$ cat config.mk
export PLATFORM = asap7
export DESIGN_NAME = ft245_device
export DESIGN_NICKNAME = d
export VERILOG_FILES = /design/src/rtl/ft245_pkg.sv /design/src/rtl/ft245_device_fifo.sv /design/src/rtl/synchronizer.sv /design/src/rtl/ft245_device.sv
export SDC_FILE = /design/constraint.sdc
export NUM_CORES = 1
export LEC_CHECK = 0
export BUFFER_PORTS_ARGS = -buffer_cell BUFx4_ASAP7_75t_R
export CAP_MARGIN = 20
export CORE_MARGIN = 3
export CORE_UTILIZATION = 45
export CORNER = BC
export DETAILED_ROUTE_END_ITERATION = 8
export GPL_ROUTABILITY_DRIVEN = 0
export HOLD_SLACK_MARGIN = 8.0
export REMOVE_ABC_BUFFERS = 1
export SKIP_CTS_REPAIR_TIMING = 1
export SLEW_MARGIN = 30
export SYNTH_ARGS = -nofsm -noshare
export SYNTH_HDL_FRONTEND = slang
export SYNTH_HIERARCHICAL = 1
export SYNTH_MINIMUM_KEEP_SIZE = 0
export SYNTH_SLANG_ARGS = --single-unit
$ cat constraint.sdc
# times in ps, capacitances in fF
create_clock -name clk -period 890 [get_ports clk]
set_input_delay 89 -clock clk [delete_from_list [all_inputs] [get_ports clk]]
set_output_delay 89 -clock clk [all_outputs]
set_load 10 [all_outputs]
$ cat src/rtl/ft245_pkg.sv
// Shared constants and state encoding for the FT245 device-side link.
package ft245_pkg;
  localparam int FT_DATA_W       = 8;
  localparam int DEF_DEPTH       = 16;
  localparam int DEF_GAP_CYCLES  = 2;
  localparam int DEF_SYNC_STAGES = 2;

  typedef enum logic [0:0] {
    ST_READY = 1'b0,
    ST_BUSY  = 1'b1
  } ft_state_e;
endpackage

$ cat src/rtl/ft245_device_fifo.sv
// First-word-fall-through byte FIFO with registered count; push and pop may coincide at any fill.
module byte_fifo
  import ft245_pkg::*;
#(
  parameter int DEPTH = DEF_DEPTH,
  parameter int W     = FT_DATA_W
) (
  input  logic                       clk,
  input  logic                       reset,
  input  logic                       push,
  input  logic [W-1:0]               din,
  input  logic                       pop,
  output logic [W-1:0]               dout,
  output logic                       full,
  output logic                       empty,
  output logic [$clog2(DEPTH):0]     count
);
  localparam int AW = $clog2(DEPTH);
  localparam logic [AW-1:0] PTR_ONE  = AW'(1);
  localparam logic [AW:0]   CNT_ONE  = (AW+1)'(1);
  localparam logic [AW:0]   CNT_FULL = (AW+1)'(DEPTH);

  logic [W-1:0]  mem_r [DEPTH];
  logic [AW-1:0] wr_ptr_r;
  logic [AW-1:0] rd_ptr_r;
  logic [AW:0]   count_r;
  logic          do_push_s;
  logic          do_pop_s;

  assign empty     = (count_r == '0);
  assign full      = (count_r == CNT_FULL);
  assign do_pop_s  = pop & ~empty;
  assign do_push_s = push & (~full | do_pop_s);
  assign dout      = mem_r[rd_ptr_r];
  assign count     = count_r;

  // storage array, no reset needed
  always_ff @(posedge clk) begin
    if (do_push_s) begin
      mem_r[wr_ptr_r] <= din;
    end
  end

  // pointers wrap naturally at DEPTH
  always_ff @(posedge clk or posedge reset) begin
    if (reset) begin
      wr_ptr_r <= '0;
      rd_ptr_r <= '0;
      count_r  <= '0;
    end else begin
      if (do_push_s) wr_ptr_r <= wr_ptr_r + PTR_ONE;
      if (do_pop_s)  rd_ptr_r <= rd_ptr_r + PTR_ONE;
      case ({do_push_s, do_pop_s})
        2'b10:   count_r <= count_r + CNT_ONE;
        2'b01:   count_r <= count_r - CNT_ONE;
        default: count_r <= count_r;
      endcase
    end
  end
endmodule

$ cat src/rtl/synchronizer.sv
// Multi-flop synchronizer for a single asynchronous level input.
module synchronizer #(
  parameter int   STAGES  = 2,
  parameter logic RST_VAL = 1'b0
) (
  input  logic clk,
  input  logic reset,
  input  logic d,
  output logic q
);
  logic [STAGES-1:0] sync_r;

  // shift the pin through the flop chain
  always_ff @(posedge clk or posedge reset) begin
    if (reset) begin
      sync_r <= {STAGES{RST_VAL}};
    end else begin
      sync_r <= {sync_r[STAGES-2:0], d};
    end
  end

  assign q = sync_r[STAGES-1];
endmodule

$ cat src/rtl/ft245_device.sv
// FTDI-side end of the FT245 async FIFO link: serves host RD#/WR# strobes from two byte FIFOs.
module ft245_device
  import ft245_pkg::*;
#(
  parameter int DEPTH       = DEF_DEPTH,
  parameter int GAP_CYCLES  = DEF_GAP_CYCLES,
  parameter int SYNC_STAGES = DEF_SYNC_STAGES
) (
  input  logic                 clk,
  input  logic                 reset,
  input  logic                 ft_rd_n,
  input  logic                 ft_wr_n,
  input  logic [FT_DATA_W-1:0] ft_data_i,
  output logic [FT_DATA_W-1:0] ft_data_o,
  output logic                 ft_data_oe,
  output logic                 ft_rxf_n,
  output logic                 ft_txe_n,
  input  logic                 host_rx_valid,
  input  logic [FT_DATA_W-1:0] host_rx_data,
  output logic                 host_rx_ready,
  output logic                 host_tx_valid,
  output logic [FT_DATA_W-1:0] host_tx_data,
  input  logic                 host_tx_ready,
  output logic                 overrun,
  output logic                 underrun
);
  localparam int GW = $clog2(GAP_CYCLES + 2);
  localparam logic [GW-1:0] GAP_LOAD = GW'(GAP_CYCLES);
  localparam logic [GW-1:0] GAP_ONE  = GW'(1);
  localparam int CW = $clog2(DEPTH) + 1;

  logic rd_sync_s, wr_sync_s;
  logic rd_prev_r, wr_prev_r;
  logic rd_rise_s, rd_fall_s, wr_fall_s;

  ft_state_e           rd_state_r, wr_state_r;
  logic [GW-1:0]       rd_gap_r, wr_gap_r;
  logic                rxf_n_r, txe_n_r;
  logic [FT_DATA_W-1:0] data_o_r;
  logic                overrun_r, underrun_r;

  logic                rx_push_s, rx_pop_s, rx_full_s, rx_empty_s;
  logic [FT_DATA_W-1:0] rx_dout_s;
  logic                tx_push_s, tx_pop_s, tx_full_s, tx_empty_s;
  logic [CW-1:0]       rx_count_s, tx_count_s;
  logic                unused_s;

  // Synchronizers reset to "strobe low" so a strobe held across reset release never looks like a new falling edge.
  synchronizer #(.STAGES(SYNC_STAGES), .RST_VAL(1'b0)) u_rd_sync (
    .clk(clk), .reset(reset), .d(ft_rd_n), .q(rd_sync_s));
  synchronizer #(.STAGES(SYNC_STAGES), .RST_VAL(1'b0)) u_wr_sync (
    .clk(clk), .reset(reset), .d(ft_wr_n), .q(wr_sync_s));

  // edge-detect registers for the synced strobes
  always_ff @(posedge clk or posedge reset) begin
    if (reset) begin
      rd_prev_r <= 1'b0;
      wr_prev_r <= 1'b0;
    end else begin
      rd_prev_r <= rd_sync_s;
      wr_prev_r <= wr_sync_s;
    end
  end

  assign rd_rise_s = rd_sync_s & ~rd_prev_r;
  assign rd_fall_s = ~rd_sync_s & rd_prev_r;
  assign wr_fall_s = ~wr_sync_s & wr_prev_r;

  assign rx_push_s = host_rx_valid & host_rx_ready;
  assign rx_pop_s  = rd_rise_s & (rd_state_r == ST_READY);
  assign tx_push_s = wr_fall_s & ~tx_full_s;
  assign tx_pop_s  = host_tx_ready & ~tx_empty_s;

  byte_fifo #(.DEPTH(DEPTH), .W(FT_DATA_W)) u_rx_fifo (
    .clk(clk), .reset(reset), .push(rx_push_s), .din(host_rx_data), .pop(rx_pop_s),
    .dout(rx_dout_s), .full(rx_full_s), .empty(rx_empty_s), .count(rx_count_s));
  byte_fifo #(.DEPTH(DEPTH), .W(FT_DATA_W)) u_tx_fifo (
    .clk(clk), .reset(reset), .push(tx_push_s), .din(ft_data_i), .pop(tx_pop_s),
    .dout(host_tx_data), .full(tx_full_s), .empty(tx_empty_s), .count(tx_count_s));

  assign unused_s = ^{rx_count_s, tx_count_s};

  // read-direction FSM: RXF# low in READY, high through strobe and gap
  always_ff @(posedge clk or posedge reset) begin
    if (reset) begin
      rd_state_r <= ST_BUSY;
      rxf_n_r    <= 1'b1;
      rd_gap_r   <= GAP_LOAD;
      data_o_r   <= '0;
      underrun_r <= 1'b0;
    end else begin
      underrun_r <= rd_fall_s & rxf_n_r;
      case (rd_state_r)
        ST_READY: begin
          if (rd_rise_s) begin
            rd_state_r <= ST_BUSY;
            rxf_n_r    <= 1'b1;
            rd_gap_r   <= GAP_LOAD;
          end
        end
        ST_BUSY: begin
          if (!rd_sync_s) begin
            rd_gap_r <= GAP_LOAD;
          end else if (rd_gap_r != '0) begin
            rd_gap_r <= rd_gap_r - GAP_ONE;
          end else if (!rx_empty_s) begin
            rd_state_r <= ST_READY;
            rxf_n_r    <= 1'b0;
            data_o_r   <= rx_dout_s;
          end
        end
        default: begin
          rd_state_r <= ST_BUSY;
          rxf_n_r    <= 1'b1;
          rd_gap_r   <= GAP_LOAD;
        end
      endcase
    end
  end

  // write-direction FSM: every synced falling edge is served, even if the host ignored TXE#
  always_ff @(posedge clk or posedge reset) begin
    if (reset) begin
      wr_state_r <= ST_BUSY;
      txe_n_r    <= 1'b1;
      wr_gap_r   <= GAP_LOAD;
      overrun_r  <= 1'b0;
    end else begin
      overrun_r <= wr_fall_s & tx_full_s;
      if (wr_fall_s) begin
        wr_state_r <= ST_BUSY;
        txe_n_r    <= 1'b1;
        wr_gap_r   <= GAP_LOAD;
      end else begin
        case (wr_state_r)
          ST_READY: wr_state_r <= ST_READY;
          ST_BUSY: begin
            if (!wr_sync_s) begin
              wr_gap_r <= GAP_LOAD;
            end else if (wr_gap_r != '0) begin
              wr_gap_r <= wr_gap_r - GAP_ONE;
            end else if (!tx_full_s) begin
              wr_state_r <= ST_READY;
              txe_n_r    <= 1'b0;
            end
          end
          default: begin
            wr_state_r <= ST_BUSY;
            txe_n_r    <= 1'b1;
            wr_gap_r   <= GAP_LOAD;
          end
        endcase
      end
    end
  end

  assign ft_data_o     = data_o_r;
  assign ft_data_oe    = ~ft_rd_n & ~reset;
  assign ft_rxf_n      = rxf_n_r;
  assign ft_txe_n      = txe_n_r;
  assign host_rx_ready = ~rx_full_s & ~reset;
  assign host_tx_valid = ~tx_empty_s;
  assign overrun       = overrun_r;
  assign underrun      = underrun_r;
endmodule

======== Word-level counts from Yosys, hierarchy flattened ========
Memory sizes are Yosys's and may differ from the RTL's. A register that Yosys moved wholly into a read port is not among the register bits.
Index checks and enable logic that the tools add are counted.
word-level totals
  register bits after elaboration ......... 42
  RAM bits ................................ 256
  input bits .............................. 22
  output and inout bits ................... 23
  logic and storage cells ................. 120
  memories ................................ 2
memories
  name             words  width  rd ports  clocked after Yosys merged registers in  wr ports  RTL line                 text
  u_rx_fifo.mem_r  16     8      1         1                                        1         ft245_device_fifo.sv:23  logic [W-1:0] mem_r [DEPTH];
  u_tx_fifo.mem_r  16     8      1         0                                        1         ft245_device_fifo.sv:23
operators by class
  add/subtract/negate cells ............... 10
  equal/unequal tests ..................... 14
  muxes and demuxes ....................... 34
  bitwise operators ....................... 29
  reduce and logical (&&, ||, !) cells .... 13
operator list
  kind                                                  count
  two-way mux 1 bit                                     21
  one-hot mux 5 bit (2 select lines)                    2
  adder 4 x 1 -> 4 bit (second input constant)          4
  AND 1 bit                                             15
  two-way mux 2 bit                                     7
  inverter 1 bit                                        12
  AND reduction 4 bit                                   3
  nonzero test 2 bit                                    6
  adder 5 x 1 -> 5 bit (second input constant)          2
  equality test 5 bit (second input constant)           2
  zero test 5 bit                                       2
  != test 2 bit (second input constant)                 5
  subtractor 5 x 1 -> 5 bit (second input constant)     2
  != test 3 bit (second input constant)                 2
  one-hot mux 1 bit (2 select lines)                    3
  equality test 2 x 1 -> 1 bit (second input constant)  2
  equality test 2 bit (second input constant)           2
  one-hot mux 2 bit (2 select lines)                    1
  AND reduction 2 bit                                   2
  subtractor 2 x 1 -> 2 bit (second input constant)     2
  != test 2 x 1 -> 1 bit (second input constant)        1
  bitwise OR 1 bit                                      2

======== Longest topological paths before layout ========
Gate-level depths: netlist of the first run.
  depth after elaboration ................. 8
  depth in mapped cells ................... 15
  gate-level depth less buffers ........... 13

======== Cells and area by module ========
The synthesis of the first run kept the hierarchy.
modules (own cells, without submodules)
  module        times used  cells an instance  area an instance (µm²)  seq. area each (µm²)
  byte_fifo     2           817                102.599                 42.253
  ft245_device  1           90                 13.691                  7.582
  synchronizer  2           6                  1.021                   0.758

======== Least setup slack after synthesis of the first run ========
Ideal clock, no wire load.
  path type ............................... register to register
  start ................................... register u_rx_fifo.count_r[3], in the netlist u_rx_fifo/count[3]
  end ..................................... register u_rx_fifo.count_r[3], in the netlist u_rx_fifo/count[3]
  library setup time ...................... 14.9 ps
  data arrival time ....................... 347.5 ps
  data required time ...................... 875.1 ps
  setup slack ............................. 527.6 ps
  stages on the path, launching flop included .. 16
  buffers on the path ..................... 2
  clock period less this slack ............ 362.4 ps
  cells stage by stage .................... DFFASRHQNx1 > AND4x1 > BUFx6f > AND2x2 > NOR2x1 > AND2x2 > BUFx3 > OR3x1 > INVx1 > FAx1 > INVx1 > FAx1 > INVx1 > OR3x1 > AND2x2 > AO221x1
on the way
  longest elaborated chain between the ends .. 7
  elaborated cells between the ends (all ways) .. 15
  those cells by class .................... add/sub: 2; eq/ne: 3; mux: 1; bitwise: 7; reduce/logical: 2
ends and longest elaborated chain
  item                                                                      RTL line                 text
  start, declared                                                           ft245_device_fifo.sv:26  logic [AW:0] count_r;
  start signal, assigned                                                    ft245_device_fifo.sv:54  2'b10: count_r <= count_r + CNT_ONE;
  start signal, assigned                                                    ft245_device_fifo.sv:55  2'b01: count_r <= count_r - CNT_ONE;
  start signal, assigned                                                    ft245_device_fifo.sv:56  default: count_r <= count_r;
  equality test 5 bit (*)                                                   ft245_device_fifo.sv:31  assign full = (count_r == CNT_FULL);
  named net rx_full_s                                                       ft245_device.sv:42       logic rx_push_s, rx_pop_s, rx_full_s, rx_empty_s;
  inverter 1 bit (*)                                                        ft245_device.sv:161      assign host_rx_ready = ~rx_full_s & ~reset;
  AND 1 bit (*)                                                             ft245_device.sv:161
  named net host_rx_ready                                                   ft245_device.sv:20       output logic host_rx_ready,
  AND 1 bit (*)                                                             ft245_device.sv:69       assign rx_push_s = host_rx_valid & host_rx_ready;
  named net rx_push_s                                                       ft245_device.sv:42
  AND 1 bit (*)                                                             ft245_device_fifo.sv:33  assign do_push_s = push & (~full | do_pop_s);
  equality test 2 x 1 -> 1 bit or equality test 2 bit (tied branches)       ft245_device_fifo.sv:53  case ({do_push_s, do_pop_s})
  one-hot mux 5 bit (2 select lines) or nonzero test 2 bit (tied branches)  --
The timed path passes the listed nets; every way through them passes the cells marked *.
A chain may end at the register's enable or synchronous reset.

======== Worst setup path after layout of the first run ========
  start ................................... register u_tx_fifo.rd_ptr_r[1]
  end ..................................... output host_tx_data[6]
on the way
  longest elaborated chain between the ends .. 1
ends and longest elaborated chain
  item                      RTL line                 text
  start, declared           ft245_device_fifo.sv:25  logic [AW-1:0] rd_ptr_r;
  start signal, assigned    ft245_device_fifo.sv:52  if (do_pop_s) rd_ptr_r <= rd_ptr_r + PTR_ONE;
  memory read (16 x 8 bit)  --
  end, declared             ft245_device.sv:22       output logic [FT_DATA_W-1:0] host_tx_data,
Every way passes these cells.

==> results.sh, run 1 <==
export IMPL_outcome="complete, no violations"
export IMPL_path_buf_inv=4
export IMPL_cts_buffer_depth=3
export IMPL_cts_tree="built"
export IMPL_instances_no_fill=1910
export IMPL_dieArea_um2=793
export IMPL_die_w_um=28.2
export IMPL_worst_clock_skew_ps=7.85
export IMPL_grt_max_degree=83
export IMPL_clk_pin_slew_worst_paths_ps=16
export IMPL_tightest_slew_ps=197
export IMPL_mostFrequentLayoutCells="DFFHQNx1 (256), INVx1 (250), NAND2x1 (194)"
export IMPL_drv_slew=0
export IMPL_hold_slack_ps=25.8
export IMPL_max_stage_delay_ps=44
export IMPL_required_ps=801
export IMPL_grt_ovfl_total=0
export IMPL_grt_pass1_vias=13300
export IMPL_routed_via_count=15200
export IMPL_setup_tns_ps=0
export IMPL_crit_top_cell="BUFx16f"
export IMPL_timing_final_ws_setup_ps=483
export IMPL_area_growth_pct=4.92
export IMPL_hold_path_class="input port to flop"
export IMPL_numCtsBuffers=18
export IMPL_nets=1764
export IMPL_avgRoutedWirePerCell_um=2.60
export IMPL_row_count=81
export IMPL_port_buffers=44
export IMPL_viasPerCell=7.97
export IMPL_htreeDepth=1
export IMPL_root_buffer="BUFx8"
export IMPL_drt_total_wl_um=4970
export IMPL_final_cell_area_um2=232
export IMPL_power_density_mw_per_mm2=12700
export IMPL_antenna_cells=0
export IMPL_path_class="flop to primary output"
export IMPL_drive_gt1_share_pct=22.9
export IMPL_netlist_instances=1736
export IMPL_critical_path_max_fanout=42
export IMPL_fmax_ghz=2.46
export IMPL_pin_count=45
export IMPL_pre_cts_ws_ps=535
export IMPL_yosysUniqueCellTypes=37
export IMPL_setup_viol=0
export IMPL_avgSynthCellArea_um2=0.127
export IMPL_cp_slowest_cell="DFFASRHQNx1"
export IMPL_antenna_left=0
export IMPL_place_area_um2=224
export IMPL_rsz0062_at_grt="no"
export IMPL_core_area_um2=483
export IMPL_leakagePower_nw=132
export IMPL_hold_viol_final=0
export IMPL_slew_headroom_pct=38.4
export IMPL_mostFrequentLayoutCell="DFFHQNx1"
export IMPL_drc=0
export IMPL_cp_arrival_ps=318
export IMPL_netlist_area_um2=221
export IMPL_placed_cells=1878
export IMPL_drv_cap=0
export IMPL_synth_seq_area_share_pct=42.4
export IMPL_worstPathCellList="BUFx3, BUFx16f, BUFx16f, NAND2x1, OA211x2, OA33x2, AND3x1, BUFx4"
export IMPL_crit_family="buffers and inverters"
export IMPL_grt_use_total_pct=7.17
export IMPL_final_util_pct=48.0
export IMPL_fin_crit_sh_pct=45.7
export IMPL_yosysWarnings=36
export IMPL_n_fill_cell=2464
export IMPL_fp_dieH_um=28.2
export IMPL_initial_core_util_pct=45.7
export IMPL_grt_pass1_wl_um=7480
export IMPL_ir_drop_mv=7.34
export IMPL_p_total_mw=2.95
export IMPL_crit_path_start_kind="flop"
export IMPL_first_pass_iters=5
export IMPL_dp_hpwl_um=3280
export IMPL_cts_sinks=306
export IMPL_insertion_delay_ps=69
export IMPL_min_period_ps=407
export IMPL_drt_iter0_drc=461
export IMPL_cp_end_kind="primary output"
export IMPL_ys_ff_latch=306
==> worst paths after layout <==
path	from	end	slack, ps	cells past startpoint
worst max-delay path	u_tx_fifo/rd_ptr_r[1]	host_tx_data[6]	483	8
min in group asynchronous	reset	u_rd_sync/sync_r[0]	30	2
worst max register to register	u_rx_fifo/rd_ptr_r[0]	ft_data_o[4]	525	6
worst min register to register	u_wr_sync/sync_r[0]	u_wr_sync/sync_r[1]	35	1
max in group asynchronous	reset	wr_state_r	765	2
worst min-delay path	ft_rd_n	u_rd_sync/sync_r[0]	26	1
==> worst register-to-register path, stage by stage, from the launching register on <==
cell and delay [ps]:
DFFASRHQNx1 111, BUFx3 77, OA211x2 76, OA33x2 32, AND3x1 14, OR5x1 31, OA21x2 14
==> registers in the layout, indices dropped and copies added, names as in the netlist <==
name,flops
u_rx_fifo/mem_r,128
u_tx_fifo/mem_r,128
ft_data_o,8
u_rx_fifo/count,5
u_tx_fifo/count,5
u_rx_fifo/rd_ptr_r,4
u_rx_fifo/wr_ptr_r,4
u_tx_fifo/rd_ptr_r,4
u_tx_fifo/wr_ptr_r,4
rd_gap_r,2
u_rd_sync/sync_r,2
u_wr_sync/sync_r,2
wr_gap_r,2
ft_rxf_n,1
ft_txe_n,1
overrun,1
rd_prev_r,1
rd_state_r,1
underrun,1
wr_prev_r,1
wr_state_r,1
==> synthesized netlist by cell type <==
cell type    instances  area, um^2
AOI211x1            10        1.75
OR2x2                9       0.787
DFFASRHQNx1         50        19.0
AND2x2              26        2.27
OA33x2              16        2.33
INVx1              249        10.9
BUFx6f               4       0.583
AND4x1              11        1.12
FAx1                 4       0.816
OR5x1               14        1.63
AND3x1             119        10.4
AO21x1             169        14.8
OA21x2             106        10.8
AO32x1               2       0.233
OR3x1               28        2.45
TIEHIx1              5       0.219
AO221x1              3       0.437
XNOR2x2              8        1.28
OAI22x1              1       0.146
BUFx3                8       0.700
BUFx2              109        7.95
DFFHQNx1           256        74.6
OR3x4                1       0.131
AOI21x1             74        8.63
NAND3x1              2       0.321
XOR2x2               6       0.962
NOR2x1              14        1.22
INVx2                1      0.0583
OR4x1               82        8.37
AND5x1               3       0.350
NOR3x1               8        1.28
OA211x2            128        14.9
OAI21x1              3       0.350
NAND2x1            194        17.0
AND5x2               1       0.292
INVx3                6       0.437
AO211x2              6        1.40
==> layout make-up <==
type                            count  area (um^2)  area share, %
Clock buffer                       25         6.44           2.78
Clock inverter                      5        0.321          0.138
Inverter                          256         11.4           4.91
Multi-Input combinational cell   1048          106           45.9
Sequential cell                   306         93.6           40.4
Tap cell                          162         4.72           2.04
Tie cell                           50         2.19          0.943
Timing Repair Buffer               58         6.65           2.87
==> metal layers <==
metal	wire, um	up-vias	global-route usage [%]
M1	-	5899	-
M2	2010	8516	16.9
M3	2520	730	15.2
M4	329	75	1.23
M5	110	0	1.15
M6	0	0	0
M7	0	-	0
==> cell families (layout without fill, tap and decap cells) <==
family,Yosys count,count (layout),share of synthesized area [%]
AOI/OAI and AO/OA,518,518,25.3
xor gates and xnor gates,14,14,1.02
adders and majority gates,4,4,0.370
buffers and inverters,377,344,9.33
DFF,306,306,42.4
other,5,50,0.0990
and+or+nand+nor,512,512,21.6
==> where the power goes <==
group	leakage (nW)	internal, mW	switching [mW]	total [mW]
registers	44.9	0.964	0.201	1.17
logic	80.7	0.656	0.739	1.40
clock network	6.51	0.202	0.186	0.388
Note: power is estimated with default switching activity, not from simulation.
==> run 2, diff against run 1 <==
--- a/config.mk
+++ b/config.mk
@@ -5,6 +5,7 @@
 export SDC_FILE = /design/constraint.sdc
 export NUM_CORES = 1
 export LEC_CHECK = 0
+export ABC_AREA = 1
 export BUFFER_PORTS_ARGS = -buffer_cell BUFx4_ASAP7_75t_R
 export CAP_MARGIN = 20
 export CORE_MARGIN = 3
@@ -13,6 +14,7 @@
 export DETAILED_ROUTE_END_ITERATION = 8
 export GPL_ROUTABILITY_DRIVEN = 0
 export HOLD_SLACK_MARGIN = 8.0
+export PLACE_DENSITY = 0.65
 export REMOVE_ABC_BUFFERS = 1
 export SKIP_CTS_REPAIR_TIMING = 1
 export SLEW_MARGIN = 30
==> constraint.sdc (replaced) <==
# times in ps, capacitances in fF
create_clock -name clk -period 342 [get_ports clk]
set_input_delay 34.2 -clock clk [delete_from_list [all_inputs] [get_ports clk]]
set_output_delay 34.2 -clock clk [all_outputs]
set_load 10 [all_outputs]
==> run 2 against run 1 <==
Clock-buffer cell count grew 5. Largest cell class unchanged. Clock skew shrank 1.1 ps. Highest routed layer unchanged. Critical path depth shrank 1. Sequential power grew 130%. Hold slack lost 11 ps. Critical path type unchanged.
==> results.sh, run 2 <==
export IMPL_final_cell_area_um2=252
export IMPL_ir_drop_mv=8.87
export IMPL_first_pass_iters=4
export IMPL_grt_pass1_vias=13200
export IMPL_avgSynthCellArea_um2=0.130
export IMPL_fmax_ghz=3.04
export IMPL_p_int_mw=4.63
export IMPL_drive_gt1_share_pct=15.8
export IMPL_yosys_area_top_type="DFFHQNx1"
export IMPL_hold_path_class="input port to flop"
export IMPL_fp_dieH_um=29.3
export IMPL_outcome="complete, no violations"
export IMPL_grt_max_degree=61
export IMPL_yosysMostFrequentCell="INVx1"
export IMPL_netlist_instances=1868
export IMPL_ys_ff_latch=306
export IMPL_mostFrequentLayoutCell="INVx1"
export IMPL_place_area_um2=243
export IMPL_numCtsBuffers=18
export IMPL_row_count=85
export IMPL_path_class="flop to primary output"
export IMPL_async_reset_ff_share_pct=16.3
export IMPL_synth_seq_area_share_pct=38.4
export IMPL_root_buffer="BUFx8"
export IMPL_clockPowerShare_pct=13.9
export IMPL_drv_cap=0
export IMPL_worst_clock_skew_ps=6.72
export IMPL_tightest_slew_ps=187
export IMPL_required_ps=308
export IMPL_crit_family="buffers and inverters"
export IMPL_antenna_cells=0
export IMPL_synth_common_cells="INVx1 (338), OAI21x1 (305), DFFHQNx1 (256)"
export IMPL_core_area_um2=533
export IMPL_switching_power_mw=3.27
export IMPL_rsz0062_at_grt="no"
export IMPL_port_buffers=44
export IMPL_min_period_ps=329
export IMPL_n_fill_cell=2610
export IMPL_timing_final_ws_setup_ps=12.9
export IMPL_initial_core_util_pct=45.7
export IMPL_cp_slowest_cell="DFFASRHQNx1"
export IMPL_antenna_left=0
export IMPL_dp_hpwl_um=2920
export IMPL_p_seq_share_pct=34.7
export IMPL_yosysWarnings=36
export IMPL_yosysUniqueCellTypes=27
export IMPL_setup_tns_ps=0
export IMPL_cp_arrival_ps=295
export IMPL_drc=0
export IMPL_avgRoutedWirePerCell_um=2.08
export IMPL_cp_end_kind="primary output"
export IMPL_die_w_um=29.3
export IMPL_p_total_mw=7.90
export IMPL_grt_pass1_wl_um=6910
export IMPL_yosysTopAreaCellShare_pct=30.6
export IMPL_worstPathCellList="BUFx3, AND2x2, OA21x2, AOI21x1, OAI21x1, NAND2x1, BUFx4"
export IMPL_grt_ovfl_total=0
export IMPL_fin_crit_sh_pct=96.2
export IMPL_pre_cts_ws_ps=27.5
export IMPL_htreeDepth=1
export IMPL_comb_power_share_pct=51.4
export IMPL_routed_via_count=14300
export IMPL_power_density_mw_per_mm2=31400
export IMPL_drt_total_wl_um=4350
export IMPL_synth_flop_cell="DFFHQNx1"
export IMPL_nets=1931
export IMPL_viasPerCell=6.86
export IMPL_max_stage_delay_ps=47
export IMPL_drv_slew=0
export IMPL_p_sw_share_pct=41.3
export IMPL_drt_iter0_drc=167
export IMPL_hold_slack_ps=14.5
export IMPL_slew_headroom_pct=41.5
export IMPL_netlist_area_um2=244
export IMPL_crit_path_start_kind="flop"
export IMPL_area_growth_pct=3.33
export IMPL_hold_viol_final=0
export IMPL_mostFrequentLayoutCells="INVx1 (338), OAI21x1 (305), DFFHQNx1 (256)"
export IMPL_clk_pin_slew_worst_paths_ps=13
export IMPL_critical_path_max_fanout=48
export IMPL_cts_sinks=306
export IMPL_setup_viol=0
export IMPL_cts_tree="built"
export IMPL_grt_use_total_pct=6.07
export IMPL_pin_count=45
export IMPL_cts_buffer_depth=3
export IMPL_synth_area_leaders="DFFHQNx1 (31%), OAI21x1 (15%), NAND2x1 (9.1%)"
export IMPL_insertion_delay_ps=69
export IMPL_dieArea_um2=856
export IMPL_leakagePower_nw=143
export IMPL_path_buf_inv=2
-- run 2: cell families (layout without fill, tap and decap cells) --
group	Yosys count	after routing	share of synthesized area (%)
compound gates	626	626	26.9
simple gates	459	459	21.3
buf+inv	456	460	12.2
flops	306	306	38.4
xor+xnor	12	12	0.790
other cells	5	50	0.0898
fa+ha+maj	4	4	0.335
-- run 2: worst reg2reg max path: stages (launching register included) --
cell and delay, ps:
DFFASRHQNx1 55, NAND2x2 22, NOR2x1 19, AND2x2 20, INVx1 7, AND2x2 17
INVx1 11, AOI21x1 14, NAND2x1 10, INVx1 17, FAx1 16, INVx1 21
FAx1 31, NAND2x1 23, INVx1 11, OAI21x1 12, NAND2x1 8
-- run 2: cell type report --
cell class / count / area, um^2 / share of cell area, %
tap: 170 / 4.96 / 1.97
clock buffer: 30 / 7.57 / 3.01
tie: 50 / 2.19 / 0.869
sequential: 306 / 93.6 / 37.2
timing repair buffer: 82 / 7.81 / 3.10
clock inverter: 2 / 0.131 / 0.0521
inverter: 346 / 15.4 / 6.12
multi-input combinational: 1101 / 120 / 47.7
-- run 2: power by group through the flow --
stage | Sequential, mW | Clock, mW | Combinational [mW]
floorplan | 2.90 | 0 | 3.46
global placement | 2.79 | 0 | 4.04
detailed placement | 2.79 | 0 | 4.07
CTS | 2.75 | 1.11 | 4.08
global route | 2.78 | 1.15 | 4.27
finish | 2.74 | 1.10 | 4.06
-- run 2: final timing paths --
path | endpoint | slack (ps) | from | depth (start not counted)
min | u_rx_fifo/count[4] | 14 | host_rx_valid | 6
min reg2reg | u_wr_sync/sync_r[1] | 35 | u_wr_sync/sync_r[0] | 1
max reg2reg | u_tx_fifo/count[3] | 25 | u_tx_fifo/count[3] | 16
max in group asynchronous | wr_gap_r[1] | 249 | reset | 4
min in group asynchronous | u_wr_sync/sync_r[1] | 16 | reset | 5
max | host_tx_data[4] | 13 | u_tx_fifo/rd_ptr_r[0] | 7
-- run 2: stage by stage --
step | util, % | cells
floorplan | - | 1803
global placement | 45.6 | 2043
detailed placement | 45.6 | 2043
CTS | 47.1 | 2075
global route | 47.2 | 2087
finish | 47.2 | 2087
-- run 2: layer usage --
metal	wire (um)	track usage, %	share of wire, %	vias to the layer above
M3	2060	12.0	47	479
M2	1930	15.4	45	7952
M1	-	-	-	5839
M7	0	0	0	-
M5	73	0.848	1.7	0
M4	278	1.05	6.4	48
M6	0	0	0	0
==> run 3, diff against run 2 <==
--- a/config.mk
+++ b/config.mk
@@ -13,6 +13,7 @@
 export CORNER = BC
 export DETAILED_ROUTE_END_ITERATION = 8
 export GPL_ROUTABILITY_DRIVEN = 0
+export GPL_TIMING_DRIVEN = 0
 export HOLD_SLACK_MARGIN = 8.0
 export PLACE_DENSITY = 0.65
 export REMOVE_ABC_BUFFERS = 1
==> run 3 against run 2 <==
First-iteration DRC count grew 100%. Sequential share of layout area shrank 0.67 points. Critical path depth grew 4. Global-route usage shrank 0.082 points. Maximum frequency shrank 1.6%. Die area is the same. Hold slack gained 1.4 ps.
==> results.sh, run 3 (synthesized netlist as in run 2, its figures left out) <==
export IMPL_leakagePower_nw=146
export IMPL_drv_cap=0
export IMPL_path_class="flop to primary output"
export IMPL_drive_gt1_share_pct=17.1
export IMPL_hold_viol_final=0
export IMPL_nets=1954
export IMPL_placed_cells=2035
export IMPL_htreeDepth=1
export IMPL_crit_path_start_kind="flop"
export IMPL_grt_pass1_wl_um=6830
export IMPL_critical_path_max_fanout=16
export IMPL_mostFrequentLayoutCells="INVx1 (333), OAI21x1 (305), DFFHQNx1 (256)"
export IMPL_reg2reg_from="u_rx_fifo/rd_ptr_r[0]"
export IMPL_insertion_delay_ps=70
export IMPL_switching_power_mw=3.33
export IMPL_grt_max_degree=36
export IMPL_min_period_ps=334
export IMPL_first_pass_iters=4
export IMPL_cp_end_kind="primary output"
export IMPL_hold_path_class="input port to asynchronous set/reset pin"
export IMPL_max_stage_delay_ps=42
export IMPL_r2r_end="ft_data_o[6]"
export IMPL_drt_iter0_drc=336
export IMPL_row_count=85
export IMPL_place_area_um2=244
export IMPL_clk_pin_slew_worst_paths_ps=14
export IMPL_required_ps=308
export IMPL_drt_total_wl_um=4430
export IMPL_die_w_um=29.3
export IMPL_p_seq_share_pct=34.6
export IMPL_fin_crit_sh_pct=97.8
export IMPL_drv_slew=0
export IMPL_power_density_mw_per_mm2=31500
export IMPL_dieArea_um2=856
export IMPL_avgRoutedWirePerCell_um=2.10
export IMPL_ir_drop_mv=7.63
export IMPL_outcome="complete, no violations"
export IMPL_n_fill_cell=2630
export IMPL_drc=0
export IMPL_fp_dieH_um=29.3
export IMPL_pin_count=45
export IMPL_grt_use_total_pct=5.99
export IMPL_p_int_mw=4.73
export IMPL_slew_headroom_pct=45.5
export IMPL_setup_viol=0
export IMPL_area_growth_pct=5.24
export IMPL_port_buffers=44
export IMPL_cts_tree="built"
export IMPL_worstPathCellList="BUFx6f, BUFx10, BUFx12f, INVx13, BUFx16f, AO21x1, AO21x1, AOI21x1, OAI21x1, OAI21x1, BUFx4f"
export IMPL_comb_power_share_pct=52.6
export IMPL_root_buffer="BUFx8"
export IMPL_clockPowerShare_pct=12.8
export IMPL_antenna_left=0
export IMPL_instances_no_fill=2110
export IMPL_cp_slowest_cell="DFFASRHQNx1"
export IMPL_dp_hpwl_um=2880
export IMPL_mostFrequentLayoutCell="INVx1"
export IMPL_fmax_ghz=2.99
export IMPL_antenna_cells=0
export IMPL_numCtsBuffers=18
export IMPL_r2r_slack_ps=10
export IMPL_rr_worst_depth=12
export IMPL_initial_core_util_pct=45.7
export IMPL_grt_ovfl_total=0
export IMPL_cp_arrival_ps=300
export IMPL_viasPerCell=6.93
export IMPL_hold_slack_ps=15.8
export IMPL_tightest_slew_ps=174
export IMPL_routed_via_count=14600
export IMPL_grt_pass1_vias=13100
export IMPL_worst_clock_skew_ps=9.09
export IMPL_cts_buffer_depth=3
export IMPL_final_cell_area_um2=256
export IMPL_cts_sinks=306
export IMPL_p_sw_share_pct=41.3
export IMPL_core_area_um2=533
[run 3: per-stage QoR]
stage	TNS (ps)	utilization [%]	total power, mW	worst slack [ps]
6_report	0	48.1	8.06	7.52
5_1_grt	-0.209	48.1	8.35	-0.209
4_1_cts	-1873	47.2	8.01	-167
3_5_place_dp	-1246	45.8	7.00	-90.9
3_3_place_gp	-26069	45.2	6.93	-312
2_1_floorplan	-20154	-	6.36	-148
[run 3: cell type report]
class / count / area, um^2 / share of cell area, %
clock buffer: 29 / 6.81 / 2.66
clock inverter: 3 / 0.510 / 0.199
inverter: 346 / 15.7 / 6.11
multi-input combinational: 1101 / 120 / 46.9
sequential: 306 / 93.6 / 36.5
tap: 170 / 4.96 / 1.93
tie: 50 / 2.19 / 0.853
timing repair buffer: 104 / 12.3 / 4.78
timing repair inverter: 1 / 0.117 / 0.0455
[run 3: worst max-delay path by stage]
stage | start | end | slack (ps) | cells after the start
after floorplan | u_tx_fifo/rd_ptr_r[0] | host_tx_data[7] | -148 | 6
after global placement | u_tx_fifo/rd_ptr_r[0] | host_tx_data[6] | -312 | 7
after detailed placement | u_tx_fifo/rd_ptr_r[1] | host_tx_data[3] | -91 | 7
after CTS | u_tx_fifo/rd_ptr_r[1] | host_tx_data[4] | -167 | 7
after global routing | u_tx_fifo/rd_ptr_r[0] | host_tx_data[3] | -0.2 | 11
final | u_tx_fifo/rd_ptr_r[0] | host_tx_data[3] | 8 | 11
[run 3: per-layer routing]
metal  global-route usage (%)  routed length, um
M2                       14.8               1920
M3                       12.2               2170
M4                       1.01                276
M5                      0.838                 73
M6                          0                  0
M7                          0                  0
[run 3: power groups by stage]
stage          sequential (mW)  combinational, mW  clock, mW
4_1_cts                   2.85               4.11       1.05
2_1_floorplan             2.90               3.46          0
3_3_place_gp              2.99               3.94          0
5_1_grt                   2.82               4.44       1.09
6_report                  2.79               4.24       1.04
3_5_place_dp              2.90               4.10          0
[run 3: worst max-delay path: cells and delay by family, from the launching register on]
kind	cells	cell delay [ps]
compound gates	5	73
buf+inv	6	100
flops	1	42
